==> config.mk <==
export PLATFORM = asap7
export DESIGN_NAME = perf_counter_responder
export DESIGN_NICKNAME = d
export VERILOG_FILES = /design/src/rtl/perf_counter_responder_pkg.sv /design/src/rtl/perf_counter_responder_counter.sv /design/src/rtl/perf_counter_responder.sv
export SDC_FILE = /design/constraint.sdc
export NUM_CORES = 1
export LEC_CHECK = 0
export ABC_AREA = 1
export CORE_MARGIN = 1
export CORE_UTILIZATION = 60
export CORNER = WC
export DETAILED_ROUTE_END_ITERATION = 16
export DONT_BUFFER_PORTS = 1
export PLACE_DENSITY_LB_ADDON = 0.25
export SLEW_MARGIN = 20
export SYNTH_ARGS = -nofsm -noshare
export SYNTH_HDL_FRONTEND = slang
export SYNTH_HIERARCHICAL = 1
export SYNTH_MINIMUM_KEEP_SIZE = 0
export SYNTH_SLANG_ARGS = --single-unit
==> constraint.sdc <==
# times in ps, capacitances in fF
create_clock -name clk -period 1170 [get_ports clk]
set_input_delay 58.5 -clock clk [delete_from_list [all_inputs] [get_ports clk]]
set_output_delay 58.5 -clock clk [all_outputs]
set_load 1 [all_outputs]
==> src/rtl/perf_counter_responder_pkg.sv <==
// ----------------------------------------------------------------------------
// perf_counter_responder_pkg
// Shared types and constants for the performance-counter window.
//   PERF_BASE_ADDR  : first address of the 16-entry counter window
//   perf_cnt_idx_t  : window slot index (address[3:0])
//   perf_ctrl_t     : control register layout, bit0 freeze, bit1 clear_all
//   perf_slot_idx() : maps physical counter number (0..8) to its window slot
// ----------------------------------------------------------------------------
package perf_counter_responder_pkg;

    localparam int unsigned PERF_WIDTH     = 16;
    localparam logic [15:0] PERF_BASE_ADDR = 16'hFFF0;
    localparam int          PERF_NUM_CNT   = 9;

    typedef enum logic [3:0] {
        IDX_L2_MISS = 4'h0,
        IDX_L2_HIT  = 4'h1,
        IDX_IC_MISS = 4'h2,
        IDX_IC_HIT  = 4'h3,
        IDX_DC_MISS = 4'h4,
        IDX_DC_HIT  = 4'h5,
        IDX_CTRL    = 4'hC,
        IDX_INSTR   = 4'hD,
        IDX_BRANCH  = 4'hE,
        IDX_STALL   = 4'hF
    } perf_cnt_idx_t;

    localparam logic [3:0] PERF_CTRL_IDX = IDX_CTRL;

    // Packed so that freeze lands on bit 0 and clear_all on bit 1.
    typedef struct packed {
        logic clear_all;
        logic freeze;
    } perf_ctrl_t;

    typedef enum logic {
        S_IDLE = 1'b0,
        S_RESP = 1'b1
    } perf_state_t;

    function automatic perf_cnt_idx_t perf_slot_idx(input int k);
        case (k)
            0:       return IDX_L2_MISS;
            1:       return IDX_L2_HIT;
            2:       return IDX_IC_MISS;
            3:       return IDX_IC_HIT;
            4:       return IDX_DC_MISS;
            5:       return IDX_DC_HIT;
            6:       return IDX_INSTR;
            7:       return IDX_BRANCH;
            default: return IDX_STALL;
        endcase
    endfunction

endpackage

==> src/rtl/perf_counter_responder_counter.sv <==
// ----------------------------------------------------------------------------
// perf_counter
// One performance counter with clear, byte-lane load and increment.
// Priority: clear > load > increment (a load on the same edge drops the event).
// A load with no byte lane enabled is not a load, so the event still counts.
// Optional macro PERF_CNT_SATURATE_EN: increments stop at all-ones instead of
// wrapping; loads may still lower the value.
// Ports:
//   clk_i, rst_i    clock, synchronous active-high reset
//   clear_i         force counter to zero
//   load_i, be_i    load request and byte-lane enables ([0]=7:0, [1]=upper)
//   wdata_i         load data
//   inc_i           increment by one
//   cnt_o           current count
// ----------------------------------------------------------------------------
module perf_counter #(
    parameter int unsigned WIDTH = 16
) (
    input  logic             clk_i,
    input  logic             rst_i,
    input  logic             clear_i,
    input  logic             load_i,
    input  logic [1:0]       be_i,
    input  logic [WIDTH-1:0] wdata_i,
    input  logic             inc_i,
    output logic [WIDTH-1:0] cnt_o
);

    localparam logic [WIDTH-1:0] ONE = WIDTH'(1);

    logic [WIDTH-1:0] cnt_q;
    logic [WIDTH-1:0] cnt_d;

    always_comb begin
        cnt_d = cnt_q;
        if (clear_i) begin
            cnt_d = '0;
        end else if (load_i && (be_i != 2'b00)) begin
            if (be_i[0]) cnt_d[7:0]       = wdata_i[7:0];
            if (be_i[1]) cnt_d[WIDTH-1:8] = wdata_i[WIDTH-1:8];
        end else if (inc_i) begin
`ifdef PERF_CNT_SATURATE_EN
            if (cnt_q != '1) cnt_d = cnt_q + ONE;
`else
            cnt_d = cnt_q + ONE;
`endif
        end
    end

    always_ff @(posedge clk_i) begin
        if (rst_i) cnt_q <= '0;
        else       cnt_q <= cnt_d;
    end

    assign cnt_o = cnt_q;

endmodule

==> src/rtl/perf_counter_responder.sv <==
// ----------------------------------------------------------------------------
// perf_counter_responder
// Memory-mapped responder for the perf counter window base_addr..base_addr+15.
// Nine event counters, a control register (bit0 freeze R/W, bit1 clear_all
// write-one self-clearing) and a two-state IDLE/RESP handshake FSM giving one
// cycle of latency. Reads return the pre-increment value and are held until
// the next read. Both mem_read and mem_write high is treated as a write.
// Optional macro PERF_CNT_SATURATE_EN (passed to perf_counter): saturate at
// 16'hFFFF instead of wrapping.
// Ports:
//   clk, reset                       clock, synchronous active-high reset
//   mem_address/read/write/wdata     CPU request, held until mem_resp
//   mem_byte_enable                  write lanes [0]=7:0, [1]=15:8
//   load_pc, is_branch               retire events
//   l2/icache/dcache hit/miss        one-cycle event pulses
//   counter_space                    mem_address falls in the window
//   mem_resp, mem_rdata              completion pulse and read data
// ----------------------------------------------------------------------------
module perf_counter_responder
    import perf_counter_responder_pkg::*;
#(
    parameter int unsigned width     = PERF_WIDTH,
    parameter logic [15:0] base_addr = PERF_BASE_ADDR
) (
    input  logic             clk,
    input  logic             reset,
    input  logic [15:0]      mem_address,
    input  logic             mem_read,
    input  logic             mem_write,
    input  logic [width-1:0] mem_wdata,
    input  logic [1:0]       mem_byte_enable,
    input  logic             load_pc,
    input  logic             is_branch,
    input  logic             l2_hit,
    input  logic             l2_miss,
    input  logic             icache_hit,
    input  logic             icache_miss,
    input  logic             dcache_hit,
    input  logic             dcache_miss,
    output logic             counter_space,
    output logic             mem_resp,
    output logic [width-1:0] mem_rdata
);

    perf_state_t      state_q;
    logic             mem_resp_q;
    logic [width-1:0] rdata_q;
    logic             freeze_q;

    logic [3:0]              idx;
    logic                    access;
    logic                    wr_acc;
    logic                    ctrl_sel;
    logic                    clear_all;
    perf_ctrl_t              ctrl_wr;
    logic [PERF_NUM_CNT-1:0] ev;
    logic [width-1:0]        cnt [PERF_NUM_CNT];
    logic [width-1:0]        rd_mux;

    assign counter_space = (mem_address >= base_addr);
    assign idx           = mem_address[3:0];
    assign access        = (state_q == S_IDLE) && counter_space && (mem_read || mem_write);
    assign wr_acc        = access && mem_write;
    assign ctrl_wr       = perf_ctrl_t'(mem_wdata[1:0]);
    assign ctrl_sel      = wr_acc && (idx == PERF_CTRL_IDX) && mem_byte_enable[0];
    assign clear_all     = ctrl_sel && ctrl_wr.clear_all;

    // Event order follows perf_slot_idx(): counter k is fed by ev[k].
    assign ev = {!load_pc, load_pc && is_branch, load_pc,
                 dcache_hit, dcache_miss, icache_hit, icache_miss, l2_hit, l2_miss};

    for (genvar k = 0; k < PERF_NUM_CNT; k++) begin : g_cnt
        perf_counter #(
            .WIDTH(width)
        ) u_cnt (
            .clk_i  (clk),
            .rst_i  (reset),
            .clear_i(clear_all),
            .load_i (wr_acc && (idx == perf_slot_idx(k))),
            .be_i   (mem_byte_enable),
            .wdata_i(mem_wdata),
            .inc_i  (ev[k] && !freeze_q),
            .cnt_o  (cnt[k])
        );
    end

    always_comb begin
        rd_mux = '0;
        for (int k = 0; k < PERF_NUM_CNT; k++) begin
            if (idx == perf_slot_idx(k)) rd_mux = cnt[k];
        end
        if (idx == PERF_CTRL_IDX) rd_mux = {{(width-1){1'b0}}, freeze_q};
    end

    always_ff @(posedge clk) begin
        if (reset) begin
            state_q    <= S_IDLE;
            mem_resp_q <= 1'b0;
            rdata_q    <= '0;
            freeze_q   <= 1'b0;
        end else begin
            case (state_q)
                S_IDLE: begin
                    if (access) begin
                        state_q    <= S_RESP;
                        mem_resp_q <= 1'b1;
                        if (!mem_write) rdata_q  <= rd_mux;
                        if (ctrl_sel)   freeze_q <= ctrl_wr.freeze;
                    end
                end
                default: begin
                    state_q    <= S_IDLE;
                    mem_resp_q <= 1'b0;
                end
            endcase
        end
    end

    assign mem_resp  = mem_resp_q;
    assign mem_rdata = rdata_q;

endmodule

### Word level (Yosys, flattened, before mapping)

Index checks and enable logic that the tools add are counted.

* add/subtract/negate cells: 9
* $lt $le $gt $ge: 1
* equal/unequal tests: 27
* muxes and demuxes: 31
* bitwise operators: 2
* reductions and logical operators: 70

Operators with widths (count)
* two-way mux 16 bit: 28
* adder 16 x 1 -> 16 bit (second input constant): 9
* inequality test 2 bit (second input constant): 18
* AND reduction 2 bit: 18
* logical AND 1 bit: 34
* nonzero test 2 bit: 10
* == test 4 bit (second input constant): 4
* greater-or-equal comparator 16 bit (second input constant): 1
* two-way mux 8 bit: 2
* == test 4 x 2 -> 1 bit (second input constant): 2
* == test 4 x 3 -> 1 bit (second input constant): 2
* AND reduction 3 bit: 2
* == test 4 x 1 -> 1 bit (second input constant): 1
* logical NOT 4 bit: 1
* OR reduction 2 bit: 2
* logical NOT 1 bit: 2
* NOT 1 bit: 2
* logical OR 1 bit: 1
* two-way mux 1 bit: 1

* flip-flop bits (word level): 163
* input port bits: 46
* output and inout bits: 18

### Longest topological paths before layout

Gate-level depths: netlist (run 1).

* word-level depth: 11
* gate-level depth with buffers: 14
* gate-level depth less buffers: 12

### Cells and area by module

Netlist (run 1), hierarchy kept.

By module, submodules not included
* perf_counter: times used 9, cells each 173, area each 18.983 um^2
* perf_counter_responder: times used 1, cells each 415, area each 47.093 um^2

### Worst setup path before layout (run 1)

No wires, ideal clock.

* path type: input port to flip-flop
* from: in mem_address[13]
* to: reg g_cnt[1].u_cnt.cnt_q[2]
* arrival: 505.7 ps
* slack: 634.5 ps
* cell stages on the path: 13
* buffers on the path: 2
* cells stage by stage: NAND2x1 NOR2x1 AND3x1 AND2x2 BUFx3 AND4x1 NAND2x1 NAND2x2 INVx2 BUFx3 OA21x2 OR3x1 AOI21x1

* longest elaborated chain between the ends: 8
* elaborated cells on any way between the ends: 14

Ends and longest elaborated chain
* start, declared: RTL line perf_counter_responder.sv:27 `input logic [15:0] mem_address,`
* greater-or-equal comparator 16 bit *: RTL line perf_counter_responder.sv:60 `assign counter_space = (mem_address >= base_addr);`
* named net counter_space: RTL line perf_counter_responder.sv:40 `output logic counter_space,`
* logical AND 1 bit * (2 in a row): RTL line perf_counter_responder.sv:62 `assign access = (state_q == S_IDLE) && counter_space && (mem_read || mem_write);`
* logical AND 1 bit *: RTL line perf_counter_responder.sv:63 `assign wr_acc = access && mem_write;`
* logical AND 1 bit (on tied branches): RTL line perf_counter_responder.sv:79, perf_counter_responder.sv:65
* logical AND 1 bit (on tied branches): RTL line perf_counter_responder_counter.sv:38, perf_counter_responder.sv:65
* inequality test 2 bit (no source line), or another cell as far along
* AND reduction 2 bit (no source line) / OR reduction 2 bit (equally long branches)
* end signal, assigned: RTL line perf_counter_responder_counter.sv:52 `else cnt_q <= cnt_d;`
* end, declared: RTL line perf_counter_responder_counter.sv:31 `logic [WIDTH-1:0] cnt_q;`

Mark *: on every way through the listed nets, which the timed path passes. The rest lies on a longest branch.
A chain may end at the register's enable or synchronous reset.

### Worst setup path after layout (run 1)

* from: reg state_q
* to: reg g_cnt[5].u_cnt.cnt_q[1]

* longest elaborated chain between the ends: 8
* elaborated cells on any way between the ends: 14

Ends and longest elaborated chain
* start, declared: RTL line perf_counter_responder.sv:45 `perf_state_t state_q;`
* start signal, assigned: RTL line perf_counter_responder.sv:97 `state_q <= S_IDLE;`
* start signal, assigned: RTL line perf_counter_responder.sv:105 `state_q <= S_RESP;`
* start signal, assigned: RTL line perf_counter_responder.sv:112 `state_q <= S_IDLE;`
* NOT 1 bit (no source line)
* logical AND 1 bit (2 in a row): RTL line perf_counter_responder.sv:62
* logical AND 1 bit: RTL line perf_counter_responder.sv:63
* logical AND 1 bit (2 in a row): RTL line perf_counter_responder.sv:65 `assign ctrl_sel = wr_acc && (idx == PERF_CTRL_IDX) && mem_byte_enable[0];`
* logical AND 1 bit: RTL line perf_counter_responder.sv:66 `assign clear_all = ctrl_sel && ctrl_wr.clear_all;`
* named net clear_all: RTL line perf_counter_responder.sv:54 `logic clear_all;`
* OR reduction 2 bit (no source line)
* end signal, assigned: RTL line perf_counter_responder_counter.sv:52
* end, declared: RTL line perf_counter_responder_counter.sv:31

The timed path passes the listed nets, and every way through them passes these cells.

==> results of run 1 <==
-- cell type report --
cell class,instances,share of cell area
multi-input cells,1471,0.678
flip-flops and latches,163,0.213
inverters,261,0.0547
clock buffers,23,0.0226
well taps,140,0.0183
repair buffers,33,0.0112
clock inverters,8,0.00307
-- state kept, by name, indices dropped and copies added (netlist names) --
register,cells
freeze_q,1
g_cnt.u_cnt/cnt_o,144
mem_rdata,16
mem_resp,1
state_q,1
-- metrics by stage --
step,hold WS (ps),setup slack [ps]
detailed placement,62.3,467
floorplan,68.0,634
finish,8.10,502
global route,1.39,500
global placement,62.4,479
CTS,2.62,534
-- logic make-up (layout without fill, tap and decap cells) --
group | count (synthesis) | in the layout
DFF | 163 | 163
and+or+nand+nor | 932 | 932
buffers and inverters | 338 | 325
AOI/OAI and AO/OA | 539 | 539
-- worst register-to-register path: cells and delay by family (launching register included) --
kind	cells	stage delay (ps)
and+or+nand+nor	3	339
buffers and inverters	1	140
DFF	1	102
AOI/OAI and AO/OA	2	80
-- layout by cell type, fill, tap and decap left out, drive strengths merged, types with 75 or more instances in the layout --
master | netlist | final
OAI21 | 151 | 151
OA21 | 118 | 118
AO21 | 90 | 90
NAND2 | 335 | 335
INV | 261 | 269
AOI21 | 161 | 161
AND2 | 121 | 121
DFFHQN | 163 | 163
NOR2 | 271 | 271
NAND3 | 75 | 75
AND3 | 83 | 83
-- power by group --
| part | internal (mW) | total (mW) | switching (mW) |
|---|---|---|---|
| combinational | 0.00920 | 0.0336 | 0.0221 |
| sequential | 0.131 | 0.134 | 0.00221 |
| clock | 0.0745 | 0.128 | 0.0535 |
| total | 0.215 | 0.296 | 0.0778 |
-- metal layers --
| layer | vias to the layer above | routed length [um] | track usage |
|---|---|---|---|
| M1 | 6307 | - | - |
| M3 | 1078 | 2540 | 0.290 |
| M2 | 8876 | 1920 | 0.347 |
| M7 | - | 0 | 0 |
| M4 | 69 | 692 | 0.0435 |
| M5 | 8 | 91 | 0.0254 |
| M6 | 0 | 15 | 0 |
-- final timing paths --
path | start | to | slack, ps | cells past startpoint
min reg2reg | mem_resp | mem_resp | 94 | 1
max reg2reg | state_q | g_cnt[5].u_cnt/cnt_o[1] | 502 | 6
min | reset | mem_rdata[7] | 8 | 3
max | state_q | g_cnt[5].u_cnt/cnt_o[1] | 502 | 6
==> reports/qor.yml, run 1 <==
status: "complete, no violations"
synth_top_area_cell: "DFFHQNx1"
h-tree-depth: 4
antenna_cells: 0
synth_comb_area_leader: "simple AND/OR/NAND/NOR gates"
cp-end-kind: "flop"
nNetsFinal: 1993
worst_pin_slew_ps: 253
multiInputGateArea_um2: 151
synth_simple_gate_area_frac: 0.422
vdd_ir_drop_max_uv: 777
synth_top_area_frac: 0.218
detail_route.iter0.violations: 345
portBuffers: 0
antenna_left: 0
drcViolationCount: 0
finalNonFillerCells: 2099
synth_fa_ha_area_frac: 0
crit_slowest_cell: "AND4x1"
worstPathCellList: "AND2x2, AND4x1, NOR2x1, INVx1, AOI21x1, OA21x2"
drt_wl_total_mm: 5.26
grt_max_degree: 35
synthCells: 1972
synth_compound_area_frac: 0.272
period_needed_ps: 668
drive_gt1_frac: 0.199
syn_avg_cell_area_um2: 0.111
fin_tns_setup_ps: 0
numCtsBuffers: 17
slew_violations: 0
final_area_um2: 224
vias: 16300
regArea_um2: 47.5
die_h_um: 21.1
ctsRootBufferMaster: "BUFx4"
insertion_delay_ps: 131
wl_per_cell_um: 2.51
syn2layout_area_growth_pct: 2.56
gr-total-overflow: 0
worst-setup-path-type: "flop to flop"
hold_viol_final: 0
path_clk_slew_ps: 26
total_power_uw: 296
hold_path_class: "input port to flop"
cp_top_family: "simple AND/OR/NAND/NOR gates"
fmax_mhz: 1500
grt.total_usage: 0.145
worstPathBufferInverterCount: 1
crit_fanout: 12
cts_tree: "built"
syn-num-nets: 2018
dieArea_um2: 443
rsz0062_at_grt: "false"
finClkSkew_ps: 7.67
synth_common_cells: "NAND2x1 (308), NOR2x1 (250), INVx1 (224)"
coreArea_um2: 359
yosys-top-cells-area: "DFFHQNx1 (22%), NAND2x1 (12%), NOR2x1 (10%), AOI21x1 (8.6%), OAI21x1 (8.1%)"
max_stage_delay_ps: 166
die_x_um: 21.1
synth_area_um2: 218
yosysSeqAreaShare: 0.218
initial_core_util: 0.607
grt_pass1_wl_mm: 7.90
timing.final.crit_share: 0.571
yosysWarnings: 41
grt_pass1_vias: 14600
postCtsHoldBufs: 26
cp.required_ps: 1292
cts_setup_buffers: 0
synth_flop_cell: "DFFHQNx1"
p_leak_nw: 2810
cp-start-kind: "flop"
synthArstFlopShare: 0
setup_viol: 0
core.rowCount: 70
clock_path_buffers: 2
dpl.hpwl_mm: 3.86
globalplace.congestion: 0.626
clock-sinks: 163
pin_count: 64
timing.max_cap.violations: 0
fill_cells: 1949
relSlewSlack: 0.209
utilization: 0.622
cp_data_arrival_time_ps: 790
yosysMostFrequentCell: "NAND2x1"
synthXorXnorAreaFrac: 0
p_per_area_nw_per_um2: 1320
viasPerCell: 7.78
synth_seq_cells: 163
placed_area_um2: 216
first_pass_iters: 4
numPlacedInstances: 2042
synth_cell_types: 27
Note: power is estimated with default switching activity, not from simulation.
==> run 2, diff against run 1 <==
- clock period: 1170 -> 620 ps (I/O delays scaled with it)
==> run 2 against run 1 <==
  * Sequential share of layout area decreased by 0.41 points
  * Global-route usage grew 0.35 points
  * Core utilization rose by 1.2 points
  * Maximum frequency grew 24%
  * Non-clock buffer count rose by 61
  * Cell area up 1.9%
  * Critical path depth rose by 4
==> reports/qor.yml, run 2 (synthesis gave the netlist of run 1 again) <==
wl_per_cell_um: 2.48  # -1.2%
numPlacedInstances: 2081  # +1.9%
p_per_area_nw_per_um2: 2400  # +82%
largest_reg_flops: 144  # unchanged
portBuffers: 0  # unchanged
clock_path_buffers: 2  # unchanged
syn2layout_area_growth_pct: 4.55
rsz0062_at_grt: "false"
hold_viol_final: 0  # unchanged
r2r-end: "g_cnt[3].u_cnt/cnt_o[12]"
hold_path_class: "input port to flop"
final_common_cell: "NAND2x1"
cp-end-kind: "flop"
core.rowCount: 70  # unchanged
cts_tree: "built"
cp_data_arrival_time_ps: 665  # -125 ps
detail_route.iter0.violations: 268  # -22%
finClkSkew_ps: 8.03  # +0.357 ps
cp.required_ps: 745  # -547 ps
finalNonFillerCells: 2159  # +2.9%
setup_viol: 0  # unchanged
fin_tns_setup_ps: 0  # unchanged
h-tree-depth: 4  # unchanged
worstReg2RegStart: "state_q"
clock-sinks: 163  # unchanged
r2r_slack_ps: 80  # -422 ps
switching_power_uw: 146  # +88%
grt_max_degree: 37  # +5.7%
regArea_um2: 47.5  # unchanged
die_x_um: 21.1  # unchanged
path_clk_slew_ps: 24  # -2 ps
antenna_cells: 0  # unchanged
status: "complete, no violations"
vdd_ir_drop_max_uv: 1530  # +97%
worst_pin_slew_ps: 240  # -12.7 ps
pin_count: 64  # unchanged
slew_violations: 0  # unchanged
period_needed_ps: 540  # -128 ps
total_power_uw: 547  # +85%
coreArea_um2: 359  # unchanged
fmax_mhz: 1850  # +24%
switching_share: 0.267  # +0.00408
viasPerCell: 7.59  # -2.5%
postCtsHoldBufs: 45  # +73%
timing.critical_path.to: "g_cnt[3].u_cnt/cnt_o[12]"
dieArea_um2: 443  # unchanged
antenna_left: 0  # unchanged
die_h_um: 21.1  # unchanged
timing.max_cap.violations: 0  # unchanged
p_leak_nw: 2880  # +2.8%
comb_power_share: 0.122  # +0.008
drcViolationCount: 0  # unchanged
grt_pass1_vias: 15100  # +3.4%
crit_fanout: 16  # +4
vias: 16400  # +0.31%
pwr-share-seq: 0.461  # +0.008
grt.total_usage: 0.149  # +0.00348
cp-start-kind: "flop"
multiInputGateArea_um2: 151  # unchanged
ctsRootBufferMaster: "BUFx4"
dpl.hpwl_mm: 3.94  # +2.1%
utilization: 0.634  # +0.0121
drive_gt1_frac: 0.222  # +0.0238
insertion_delay_ps: 131  # about the same
timing.final.crit_share: 0.871  # +0.300
grt_pass1_wl_mm: 8.12  # +2.7%
worst-setup-path-type: "flop to flop"
initial_core_util: 0.607  # unchanged
fill_cells: 1977  # +1.4%
globalplace.congestion: 0.634  # +1.3%
numCtsBuffers: 17  # unchanged
drt_wl_total_mm: 5.35  # +1.6%
pwr-share-clk: 0.417  # -0.016
final_cell_mix: "NAND2x1 (308), NOR2x1 (250), INVx1 (224), DFFHQNx1 (163), AOI21x1 (161)"
nNetsFinal: 2054  # +3.1%
cts_setup_buffers: 0  # unchanged
gr-total-overflow: 0  # unchanged
first_pass_iters: 4  # unchanged
worst_r2r_path_depth: 10  # +4
internal_power_uw: 398  # +85%
crit_start: "state_q"
relSlewSlack: 0.249  # +0.0396
-- run 2: worst min-delay path by stage --
stage                              from                       end  slack (ps)  cells after the start
after floorplan                mem_read                   state_q          40                      2
after global placement            reset                  freeze_q          37                      1
after detailed placement          reset                  freeze_q          37                      1
after CTS                 mem_wdata[10]  g_cnt[0].u_cnt/cnt_o[10]        0.02                      5
after global routing              reset                   state_q         0.3                      5
final                      mem_wdata[2]   g_cnt[2].u_cnt/cnt_o[2]           3                      4
-- run 2: power by group through the flow --
stage	clock, mW	sequential (mW)	combinational (mW)
after CTS	0.229	0.252	0.0660
final	0.228	0.252	0.0666
after floorplan	0	0.260	0.0505
after global routing	0.237	0.252	0.0690
after global placement	0	0.261	0.0522
after detailed placement	0	0.261	0.0526
-- run 2: through the flow --
stage / hold WS, ps / worst slack, ps / instance area (um^2)
detailed placement: 36.6 / 72.6 / 219
floorplan: 40.5 / 112 / 218
global placement: 37.3 / 81.2 / 219
CTS: 0.0194 / 87.4 / 228
finish: 2.89 / 80.0 / 228
global route: 0.324 / 70.0 / 228
-- run 2: worst max-delay path: stages (launching register included) --
cell and delay [ps]:
DFFHQNx1 92, AND2x2 73, AND4x1 78, NAND2x1 37, NAND2x2 34, INVx2 47
BUFx2 65, OA21x2 47, OAI21x1 13, AOI21x1 15, BUFx2 30
-- run 2: area by class of cell --
type | count | share of cell area
clock buffer | 24 | 0.0212
clock inverter | 6 | 0.00205
inverter | 261 | 0.0536
multi-input combinational | 1471 | 0.665
sequential | 163 | 0.209
tap | 140 | 0.0179
timing repair buffer | 94 | 0.0320
-- run 2: metal layers --
metal / wire [um] / vias to the layer above / global-route usage
M2: 1880 / 8866 / 0.347
M5: 114 / 2 / 0.0296
M6: 3 / 0 / 0
M3: 2580 / 1015 / 0.297
M1: - / 6428 / -
M7: 0 / - / 0
M4: 775 / 78 / 0.0484
==> run 3, diff against run 2 <==
==> constraint.sdc (replaced) <==
# times in ps, capacitances in fF
create_clock -name clk -period 620 [get_ports clk]
set_input_delay 93 -clock clk [delete_from_list [all_inputs] [get_ports clk]]
set_output_delay 93 -clock clk [all_outputs]
set_load 1 [all_outputs]
==> run 3 against run 2 <==
  * Global-route usage grew 0.15 points
  * Sequential share of layout area shrank 0.092 points
  * Via count grew 0.64%
  * First-iteration DRC count shrank 7.5%
  * Non-clock buffer count shrank 7
  * Clock power grew 19%
  * Cell area grew 0.44%
  * Routed wire length grew 2.2%
  * Maximum frequency shrank 1.2%
  * Clock-buffer cell count shrank 1
  * Clock skew grew 0.71 ps
  * Flip-flop and latch count is the same
==> reports/qor.yml, run 3 (synthesis gave the netlist of run 1 again) <==
hold_path_class: "input port to flop"
cp_data_arrival_time_ps: 650  # -16 ps
vias: 16500  # +0.64%
status: "complete, no violations"
grt_pass1_wl_mm: 8.15  # +0.37%
crit_top_cell: "NAND2x1"
finClkSkew_ps: 8.74  # +0.713 ps
insertion_delay_ps: 133  # +2 ps
slew_violations: 0  # unchanged
largest_reg_flops: 144  # unchanged
wl_m2_mm: 1.88  # +0.11%
p_per_area_nw_per_um2: 2560  # +6.5%
p_leak_nw: 2900  # +0.63%
cp-start-kind: "flop"
detail_route.iter0.violations: 248  # -7.5%
drcViolationCount: 0  # unchanged
pin_count: 64  # unchanged
globalplace.congestion: 0.650  # +2.4%
comb_power_share: 0.106  # -0.016
core.rowCount: 70  # unchanged
final_cell_mix: "NAND2x1 (308), NOR2x1 (250), INVx1 (224), DFFHQNx1 (163), AOI21x1 (161)"
gr-total-overflow: 0  # unchanged
r2r_slack_ps: 73  # -7 ps
pwr-share-clk: 0.463  # +0.046
timing.final.crit_share: 0.882  # +0.0109
die_h_um: 21.1  # unchanged
worst_pin_slew_ps: 229  # -10.9 ps
timing.max_cap.violations: 0  # unchanged
cts_setup_buffers: 0  # unchanged
antenna_left: 0  # unchanged
grt_max_degree: 33  # -11%
ctsRootBufferMaster: "BUFx4"
setup_viol: 0  # unchanged
worstPathCellList: "AND2x2, AND3x1, NAND2x1, NAND2x2, INVx2, BUFx2, NAND2x1, OAI22x1, NAND2x1, AOI21x1"
fill_cells: 1906  # -3.6%
viasPerCell: 7.66  # +0.92%
wl_per_cell_um: 2.54  # +2.5%
rsz0062_at_grt: "false"
drive_gt1_frac: 0.220  # -0.00232
antenna_cells: 0  # unchanged
clock_path_buffers: 2  # unchanged
cts_tree: "built"
coreArea_um2: 359  # unchanged
portBuffers: 0  # unchanged
postCtsHoldBufs: 27  # -40%
dieArea_um2: 443  # unchanged
syn2layout_area_growth_pct: 5.01
dpl.hpwl_mm: 3.98  # +0.93%
worstPathBufferInverterCount: 2  # -1
worst-setup-path-type: "flop to flop"
die_x_um: 21.1  # unchanged
fmax_mhz: 1830  # -1.2%
pwr-share-seq: 0.431  # -0.030
cp.required_ps: 723  # -23 ps
crit_slowest_cell: "DFFHQNx1"
crit_fanout: 13  # -3
cp-end-kind: "flop"
path_clk_slew_ps: 28  # +3 ps
switching_share: 0.258  # -0.00918
cp_top_family: "simple AND/OR/NAND/NOR gates"
wl_m3_mm: 2.66  # +3.1%
whs_ps: 4.24  # +1.34 ps
routed-wl-m4_um: 796  # +2.7%
nNetsFinal: 2047  # -0.34%
vdd_ir_drop_max_uv: 1840  # +20%
grt.total_usage: 0.150  # +0.00149
cts-resized-gates: 0
switching_power_uw: 151  # +3.3%
hold_viol_final: 0  # unchanged
fin_tns_setup_ps: 0  # unchanged
numCtsBuffers: 17  # unchanged
first_pass_iters: 6  # +2
max_stage_delay_ps: 106  # +14 ps
drt_wl_total_mm: 5.47  # +2.2%
h-tree-depth: 4  # unchanged
clock-sinks: 163  # unchanged
initial_core_util: 0.607  # unchanged
relSlewSlack: 0.283  # +0.0339
internal_power_uw: 431  # +8.4%
period_needed_ps: 547  # +6.78 ps
grt_pass1_vias: 15000  # -0.50%
final_common_cell: "NAND2x1"
run 3: cell count changes in the layout (fill, tap and decap cells not counted), sizes merged:
cell / previous run / this run
BUF: 118 / 110
CKINVDC: 0 / 2
run 3: worst reg2reg max path, delay by kind of cell (launching register included):
kind	cells	stage delay, ps
buffers and inverters	2	120
AND/OR/NAND/NOR	6	246
flip-flops	1	106
AO/OA/AOI/OAI	2	48
run 3: path summary, 6_finish.rpt:
path | from | end | cells past startpoint
hold / removal | mem_wdata[6] | g_cnt[1].u_cnt/cnt_o[6] | 3
setup / recovery | state_q | g_cnt[4].u_cnt/cnt_o[10] | 10
setup reg to reg | state_q | g_cnt[4].u_cnt/cnt_o[10] | 10
hold reg to reg | mem_resp | mem_resp | 1
run 3: layout make-up:
type / instances / area [um^2] / area share
sequential: 163 / 47.5 / 0.208
timing repair buffer: 87 / 6.59 / 0.0288
inverter: 261 / 12.2 / 0.0534
clock buffer: 23 / 5.76 / 0.0252
tap: 140 / 4.08 / 0.0178
clock inverter: 8 / 1.24 / 0.00542
multi-input combinational: 1471 / 151 / 0.662
run 3: per-layer routing:
metal	global-route usage	vias up	part of all wire
M5	0.0301	4	0.024
M6	0	0	0.00018
M3	0.303	1141	0.49
M2	0.341	8835	0.34
M4	0.0569	99	0.15
M7	0	-	0
M1	-	6415	-
run 3: power groups by stage:
stage	clock network (mW)	logic (mW)	registers [mW]
after floorplan	0	0.0505	0.260
after global placement	0	0.0518	0.261
after detailed placement	0	0.0523	0.261
after CTS	0.271	0.0605	0.252
after global routing	0.279	0.0641	0.252
final	0.271	0.0620	0.252
run 3: stage by stage:
stage / utilization / setup slack, ps / power, mW / instances / instance area, um^2
after detailed placement: 0.611 / 23.8 / 0.313 / 2088 / 219
final: 0.637 / 73.2 / 0.585 / 2153 / 229
after floorplan: - / 50.0 / 0.311 / 1972 / 218
after CTS: 0.636 / 90.8 / 0.584 / 2146 / 228
after global placement: 0.611 / 27.0 / 0.313 / 2088 / 219
after global routing: 0.637 / 64.0 / 0.595 / 2153 / 229
